<file path="src/rtl/riscv_pkg.sv">
// Shared core definitions: data width, register-index width and handy typedefs.
// No ports; imported by the register file and its scoreboard.
package riscv_pkg;

    localparam int unsigned XLEN     = 32;
    localparam int unsigned REG_AW   = 5;
    localparam int unsigned NREG     = 32;
    localparam int unsigned ZERO_REG = 0;

    typedef logic [REG_AW-1:0] reg_idx_t;
    typedef logic [XLEN-1:0]   xword_t;

endpackage

</file>
<file path="src/rtl/rf_scoreboard.sv">
// Per-register busy scoreboard for the integer register file.
// Ports:
//   clk, rst                        clock, synchronous active-high reset
//   wb_en, wb_addr                  write-back completing this cycle (clears busy)
//   iss_valid/use1/use2/wr, ra1/ra2/iss_rd  instruction offered for issue
//   iss_ready                       combinational accept, no hazard
//   busy_cnt                        registered count of busy registers
module rf_scoreboard
    import riscv_pkg::*;
#(
    parameter int unsigned NREG = riscv_pkg::NREG,
    parameter int unsigned AW   = riscv_pkg::REG_AW
) (
    input  logic          clk,
    input  logic          rst,
    input  logic          wb_en,
    input  logic [AW-1:0] wb_addr,
    input  logic [AW-1:0] ra1,
    input  logic [AW-1:0] ra2,
    input  logic          iss_valid,
    input  logic          iss_use1,
    input  logic          iss_use2,
    input  logic          iss_wr,
    input  logic [AW-1:0] iss_rd,
    output logic          iss_ready,
    output logic [AW:0]   busy_cnt
);

    logic [NREG-1:0] busy_q, busy_d;
    logic [NREG-1:0] ebusy;
    logic [AW:0]     cnt_q, cnt_d;
    logic            hazard;

    // A write-back landing this cycle releases its register immediately.
    always_comb begin
        ebusy = '0;
        for (int i = 0; i < NREG; i++) begin
            ebusy[i] = busy_q[i] && !(wb_en && (wb_addr == AW'(i)));
        end
    end

    always_comb begin
        hazard    = (iss_use1 && ebusy[ra1]) || (iss_use2 && ebusy[ra2])
                  || (iss_wr && ebusy[iss_rd]);
        iss_ready = iss_valid && !hazard;
    end

    // Clear first, then set: a new producer on the same index keeps it busy.
    always_comb begin
        busy_d = busy_q;
        if (wb_en && (wb_addr != AW'(ZERO_REG))) begin
            busy_d[wb_addr] = 1'b0;
        end
        if (iss_ready && iss_wr && (iss_rd != AW'(ZERO_REG))) begin
            busy_d[iss_rd] = 1'b1;
        end
        cnt_d = '0;
        for (int i = 0; i < NREG; i++) begin
            cnt_d = cnt_d + (AW+1)'(busy_d[i]);
        end
    end

    always_ff @(posedge clk) begin
        if (rst) begin
            busy_q <= '0;
            cnt_q  <= '0;
        end else begin
            busy_q <= busy_d;
            cnt_q  <= cnt_d;
        end
    end

    assign busy_cnt = cnt_q;

endmodule

</file>
<file path="src/rtl/reg_file_wb.sv">
// Integer register file, write-back receiving end.
// Ports:
//   clk, rst               clock, synchronous active-high reset
//   wb_en/wb_addr/wb_data  write-back port (x0 writes discarded)
//   ra1/ra2 -> rd1/rd2     combinational reads with same-cycle write-back bypass
//   iss_*                  issue handshake checked against the busy scoreboard
//   busy_cnt               number of registers with a write-back in flight
module reg_file_wb
    import riscv_pkg::*;
#(
    parameter int unsigned XLEN = riscv_pkg::XLEN,
    parameter int unsigned NREG = riscv_pkg::NREG,
    parameter int unsigned AW   = riscv_pkg::REG_AW
) (
    input  logic            clk,
    input  logic            rst,
    input  logic            wb_en,
    input  logic [AW-1:0]   wb_addr,
    input  logic [XLEN-1:0] wb_data,
    input  logic [AW-1:0]   ra1,
    input  logic [AW-1:0]   ra2,
    output logic [XLEN-1:0] rd1,
    output logic [XLEN-1:0] rd2,
    input  logic            iss_valid,
    input  logic            iss_use1,
    input  logic            iss_use2,
    input  logic            iss_wr,
    input  logic [AW-1:0]   iss_rd,
    output logic            iss_ready,
    output logic [AW:0]     busy_cnt
);

    logic [XLEN-1:0] regs_q [NREG];

    always_ff @(posedge clk) begin
        if (rst) begin
            for (int i = 0; i < NREG; i++) begin
                regs_q[i] <= '0;
            end
        end else if (wb_en && (wb_addr != AW'(ZERO_REG))) begin
            regs_q[wb_addr] <= wb_data;
        end
    end

    always_comb begin
        if (ra1 == AW'(ZERO_REG))                rd1 = '0;
        else if (wb_en && (wb_addr == ra1))     rd1 = wb_data;
        else                                    rd1 = regs_q[ra1];

        if (ra2 == AW'(ZERO_REG))                rd2 = '0;
        else if (wb_en && (wb_addr == ra2))     rd2 = wb_data;
        else                                    rd2 = regs_q[ra2];
    end

    rf_scoreboard #(
        .NREG (NREG),
        .AW   (AW)
    ) u_scoreboard (
        .clk       (clk),
        .rst       (rst),
        .wb_en     (wb_en),
        .wb_addr   (wb_addr),
        .ra1       (ra1),
        .ra2       (ra2),
        .iss_valid (iss_valid),
        .iss_use1  (iss_use1),
        .iss_use2  (iss_use2),
        .iss_wr    (iss_wr),
        .iss_rd    (iss_rd),
        .iss_ready (iss_ready),
        .busy_cnt  (busy_cnt)
    );

endmodule
</file>
<file path="config.mk">
export PLATFORM = ihp-sg13g2
export DESIGN_NAME = reg_file_wb
export DESIGN_NICKNAME = d
export VERILOG_FILES = /design/src/rtl/riscv_pkg.sv /design/src/rtl/rf_scoreboard.sv /design/src/rtl/reg_file_wb.sv
export SDC_FILE = /design/constraint.sdc
export NUM_CORES = 2
export LEC_CHECK = 0
export BUFFER_PORTS_ARGS = -buffer_cell sg13g2_buf_2
export CAP_MARGIN = 20
export CORE_AREA = 22 22 579 526
export CTS_CLUSTER_SIZE = 8
export DETAILED_ROUTE_END_ITERATION = 10
export DIE_AREA = 0 0 601 548
export PLACE_DENSITY = 0.64
export RECOVER_POWER = 25
export SLEW_MARGIN = 10
export SYNTH_ARGS = -nofsm -noshare
export SYNTH_HDL_FRONTEND = slang
export SYNTH_SLANG_ARGS = --single-unit
</file>
<file path="constraint.sdc">
create_clock -name clk -period 5.8 [get_ports clk]
set_input_delay 1.16 -clock clk [delete_from_list [all_inputs] [get_ports clk]]
set_output_delay 1.16 -clock clk [all_outputs]
set_load 0.02 [all_outputs]
</file>
Word-level counts from Yosys, hierarchy flattened
Memories as Yosys holds them, arrays and structs flattened.
Cells that the tools add are included.
- register bits after elaboration: 38
- RAM bits: 1024
- input bits: 59
- output and inout bits: 71
- word-level logic and storage cells: 216
- memories kept: 1
- add/sub/neg operators: 31
- order comparisons: 6
- eq/ne operators: 33
- multiplexer cells: 24
- bitwise operators: 3
- reductions and logical operators: 116
- memories (memory ; words ; bits a word ; read ports ; clocked after memory_dff ; write ports ; line ; text):
    regs_q ; 32 ; 32 ; 2 ; 0 ; 32 ; reg_file_wb.sv:33 ; logic [XLEN-1:0] regs_q [NREG];
- operators by type and width (operator ; number):
    $mux 32 ; 7
    $add 6x1->6 ; 30
    $eq 5x5->1 const B ; 16
    $logic_and 1x1->1 ; 75
    $eq 5x4->1 const B ; 8
    $logic_not 1->1 ; 33
    $and 32x32->32 ; 1
    $not 32->32 ; 1
    $or 32x32->32 ; 1
    $reduce_or 32->1 ; 1
    $lt 5x6->1 const B ; 4
    $eq 5x3->1 const B ; 4
    $bmux 1 s5 ; 3
    $logic_not 5->1 ; 3
    $mux 1 ; 11
    $demux 1 s5 ; 2
    $eq 5x2->1 const B ; 2
    $eq 5x5->1 ; 2
    $ge 5x1->1 const B ; 2
    $reduce_bool 5->1 ; 2
    $eq 5x1->1 const B ; 1
    $mux 5 ; 1
    $add 1x1->2 ; 1
    $logic_or 1x1->1 ; 2

Longest topological paths before layout
- word-level depth: 45
- gate-level depth with buffers: 30
- mapped depth without buffers: 20

Cells and area by module
From an unflattened synthesis, not the netlist that was laid out.
- cells, all modules: 7020
- area total of the unflattened synthesis: 120513.7 µm²
- by module, submodules not included (module ; instances ; cells each ; area each (µm²) ; sequential area each (µm²)):
    reg_file_wb ; 1 ; 6250 ; 111430.0 ; 48596.9
    rf_scoreboard ; 1 ; 770 ; 9083.7 ; 1812.6

Least setup slack after synthesis
OpenSTA, ideal clock, no wires.
- kind: input -> register
- start: input wb_addr[1]
- end: register u_scoreboard.cnt_q[3], in the netlist u_scoreboard.busy_cnt[3]
- arrival time: 4.464 ns
- required time: 5.682 ns
- setup slack: 1.218 ns
- stages: 28
- path through: buf_8 buf_16 nor4_2 a21oi_2 buf_8 a22oi_1 nand4_1 nor4_2 nand3_1 buf_4 or4_1 o21ai_1 buf_2 a21o_1 buf_1 a221oi_1 or4_1 or3_1 buf_1 and3_1 or3_1 and2_1 buf_2 a221oi_1 xnor2_1 nand3_1 a21o_1 mux2_1
- cells in the longest elaborated chain, start to end: 45
- ends and longest elaborated chain (item ; line ; text):
    start: declaration ; reg_file_wb.sv:18 ; input logic [AW-1:0] wb_addr,
    $eq 5x1->1, or another cell as far along ; rf_scoreboard.sv:38 ; ebusy[i] = busy_q[i] && !(wb_en && (wb_addr == AW'(i)));
    $logic_and 1x1->1 ; rf_scoreboard.sv:38 ;
    $logic_not 1->1 ; rf_scoreboard.sv:38 ;
    $logic_and 1x1->1 ; rf_scoreboard.sv:38 ;
    $bmux 1 s5 ; rf_scoreboard.sv:43 ; hazard = (iss_use1 && ebusy[ra1]) || (iss_use2 && ebusy[ra2])
    $mux 1 (not written as such) ; rf_scoreboard.sv:43 ;
    $logic_and 1x1->1 ; rf_scoreboard.sv:43 ;
    $logic_or 1x1->1 ; rf_scoreboard.sv:43 ;
    $logic_or 1x1->1 ; rf_scoreboard.sv:44 ; || (iss_wr && ebusy[iss_rd]);
    $logic_not 1->1 ; rf_scoreboard.sv:45 ; iss_ready = iss_valid && !hazard;
    $logic_and 1x1->1 ; rf_scoreboard.sv:45 ;
    $logic_and 1x1->1 (2 in a row) ; rf_scoreboard.sv:54 ; if (iss_ready && iss_wr && (iss_rd != AW'(ZERO_REG))) begin
    $mux 32 (*) ; rf_scoreboard.sv:54 ;
    $add 1x1->2 ; rf_scoreboard.sv:59 ; cnt_d = cnt_d + (AW+1)'(busy_d[i]);
    $add 6x1->6 (29 in a row) ; rf_scoreboard.sv:59 ;
    $add 6x1->6 (*) ; rf_scoreboard.sv:59 ;
    end signal: assignment ; rf_scoreboard.sv:69 ; cnt_q <= cnt_d;
    end: declaration ; rf_scoreboard.sv:31 ; logic [AW:0] cnt_q, cnt_d;
Mark *: on every way between the ends. The rest lies on a longest branch, timed or not. The select of a mux whose other input is x is not followed.
A chain may end at the register's enable or synchronous reset.

Worst setup path in the final report
- start: input ra2[1]
- end: output rd2[23]
- cells in the longest elaborated chain, start to end: 4
- ends and longest elaborated chain (item ; line ; text):
    start: declaration ; reg_file_wb.sv:21 ; input logic [AW-1:0] ra2,
    parallel branches: the longest is 3 deep, another holds $mem_v2 32x32 ; - ;
    $mux 32 (*) ; reg_file_wb.sv:50 ; if (ra2 == AW'(ZERO_REG)) rd2 = '0;
    end: declaration ; reg_file_wb.sv:23 ; output logic [XLEN-1:0] rd2,
Mark *: on every way between the ends.

==> run metrics <==
Post-route DRC=0; PortBufs=129; Slew @ Worst Pin=1.79 ns; Layout Skew=0.00826 ns; drt total wl=286 mm; CP Max Fanout=8; Mean Syn Cell Area=17.2 um2; gpl congestion=0.552; max cap viols=0; largest net degree at the start of global routing=17; minimum clock period=5.21 ns; Max Freq=0.192 GHz; Crit Path Class=primary input to primary output; status=complete, but fails checks; Initial Util=40.7%; clock slew seen by the registers of the worst setup and hold paths=0.02 ns; Clk Latency, worst-skew pair=0.42 ns; Overall Global Routing Usage=10.8%; via count of the routed design=52700; Max Slew Vio Count=0; Routed Antenna Nets=0; Yosys cell types=38; Synth area leader=dfrbpq_1; failing checks=max-fanout violations; top cells by area, synth=dfrbpq_1, mux4_1, nand2_1; post-synthesis cell area=0.114 mm2; # clock sinks=1029; DP HPWL=221 mm; # IOs=130; leakage power=9950 nW; area grow syn2layout=15.3%; Die Footprint=0.329 mm2; initial antenna violation count=5; Synth Instances=6604; number of post-CTS setup repair buffers=0; die width=601 um; share of cells above drive strength 1=4.27%; total CTS buffers=178; CP startpoint kind=primary input; final-report setup violation count=0; CTS H-Tree Depth=5; final hold violations=0; Setup Total Neg Slack=0 ns; Pwr Density=135 mW/mm2; commonest register cell after synthesis=dfrbpq_1; fin crit share=89.9%; Yosys top cell area share=44.3%; first-pass GRT wire length=415 mm; peak supply drop=6.88 mV; DRT Pass-1 Iters=5; Overflow after GRT=0; Tapcell Cnt=0; Worst Setup End Kind=primary output; post-synthesis register bit count=1029; # hold bufs at CTS=0; worst relative slew slack=28.4%; Yosys warnings=1; RSZ-0062 raised after global routing=no; DR iter-0 viols=3350; cells resized by post-CTS repair=0; Core Footprint=0.280 mm2; crit path DAT=4.05 ns; Vias/cell=6.52; worst-case clock buffer depth=4; pins over their fanout limit=1; Chip Height=548 um; CTS tree=done; Root Buffer=buf_16; total power=17.8 mW; wire per inst=35.3 um; worst path required time=4.64 ns; worst hold path type=flop to flop; vias in the first global route=52200; fin nets=8142; # rows=133; sequential element share of the synthesized area=44.3%
==> final cells by class <==
type,count,area (um2)
diodes,1,5.44
clock buffers,180,8140
fillers,16100,149000
inverters,90,490
multi-input cells,4681,56700
flip-flops and latches,1029,50400
tie cells,1030,7480
repair buffers,1073,8100
==> through the flow <==
stage               hold WS (ns)  utilization, %  cells  instance area [um2]  worst slack (ns)
global route               0.316            46.9   8084               131000             0.262
CTS                        0.305            46.9   8083               131000             0.622
global placement           0.291            44.0   7903               123000             0.394
detailed placement         0.297            44.0   7903               123000             0.292
finish                     0.302            46.9   8084               131000             0.589
floorplan                  0.281               -   7632               121000              1.22
==> cells by family after synthesis <==
kind of cell / share of synthesized area (%)
AND/OR/NAND/NOR: 17.7
AO/OA/AOI/OAI: 11.2
flip-flops: 44.3
buffers and inverters: 5.91
multiplexers: 20.4
XOR/XNOR: 0.459
other: 0.0128
==> per-layer routing <==
| layer | vias up | part of all wire, % | GRT usage, % | wire length (um) |
|---|---|---|---|---|
| Metal1 | 26300 | - | - | - |
| Metal2 | 24700 | 49 | 25.2 | 139000 |
| Metal3 | 1667 | 46 | 18.3 | 133000 |
| Metal4 | 47 | 4.6 | 0.375 | 13000 |
| Metal5 | - | 0.13 | 0.00102 | 357 |
==> sequential cells by signal, indices dropped and copies added (netlist names) <==
name,count
regs_q,992
u_scoreboard.busy_cnt,6
u_scoreboard.busy_q,31
==> critical path, stage by stage <==
cell     delay (ns)
buf_2          0.10
buf_1          0.21
buf_1          0.20
buf_1          0.22
buf_1          0.24
buf_1          0.30
buf_1          0.23
buf_1          0.31
mux2_1         0.24
a22oi_1        0.10
inv_1          0.07
mux4_1         0.19
o21ai_1        0.17
nor2_1         0.07
a21oi_1        0.09
nor2_1         0.05
buf_2          0.11
==> where the power goes <==
group          internal (mW)  switching (mW)
logic                  0.581           0.662
clock network           4.51            2.31
registers               9.68          0.0253
total                   14.8            3.00
==> cell usage in the layout (no fill, tap or decap), types with 49 or more instances in the layout <==
cell / n
nor2_1: 219
buf_1: 922
inv_1: 90
tiehi: 1029
dfrbpq_1: 1029
nand2b_1: 80
nand2_1: 2049
o21ai_1: 1035
buf_2: 147
mux4_1: 577
a22oi_1: 101
and2_1: 49
buf_16: 179
nand3_1: 70
a21oi_1: 184
mux2_1: 69
==> path summary, 6_finish.rpt <==
kind	from	to	slack [ns]	depth (start not counted)
setup / recovery	ra2[1]	rd2[23]	0.59	17
hold / removal	regs_q[1][27]	regs_q[1][27]	0.30	2
setup reg to reg	u_scoreboard.busy_q[30]	u_scoreboard.busy_cnt[3]	1.71	22
hold reg to reg	regs_q[1][27]	regs_q[1][27]	0.30	2
==> cell usage after synthesis, types with 20 or more instances <==
| cell | number |
|---|---|
| nand2_1 | 2049 |
| o21ai_1 | 1035 |
| dfrbpq_1 | 1029 |
| buf_1 | 749 |
| mux4_1 | 577 |
| nor2_1 | 219 |
| a21oi_1 | 184 |
| a22oi_1 | 101 |
| inv_1 | 90 |
| nand2b_1 | 80 |
| nand3_1 | 70 |
| mux2_1 | 69 |
| and2_1 | 49 |
| nor3_1 | 33 |
| buf_2 | 28 |
| nand4_1 | 27 |
| nor2b_1 | 27 |
| xnor2_1 | 22 |
| a21o_1 | 20 |
(Power assumes the default switching activity.)
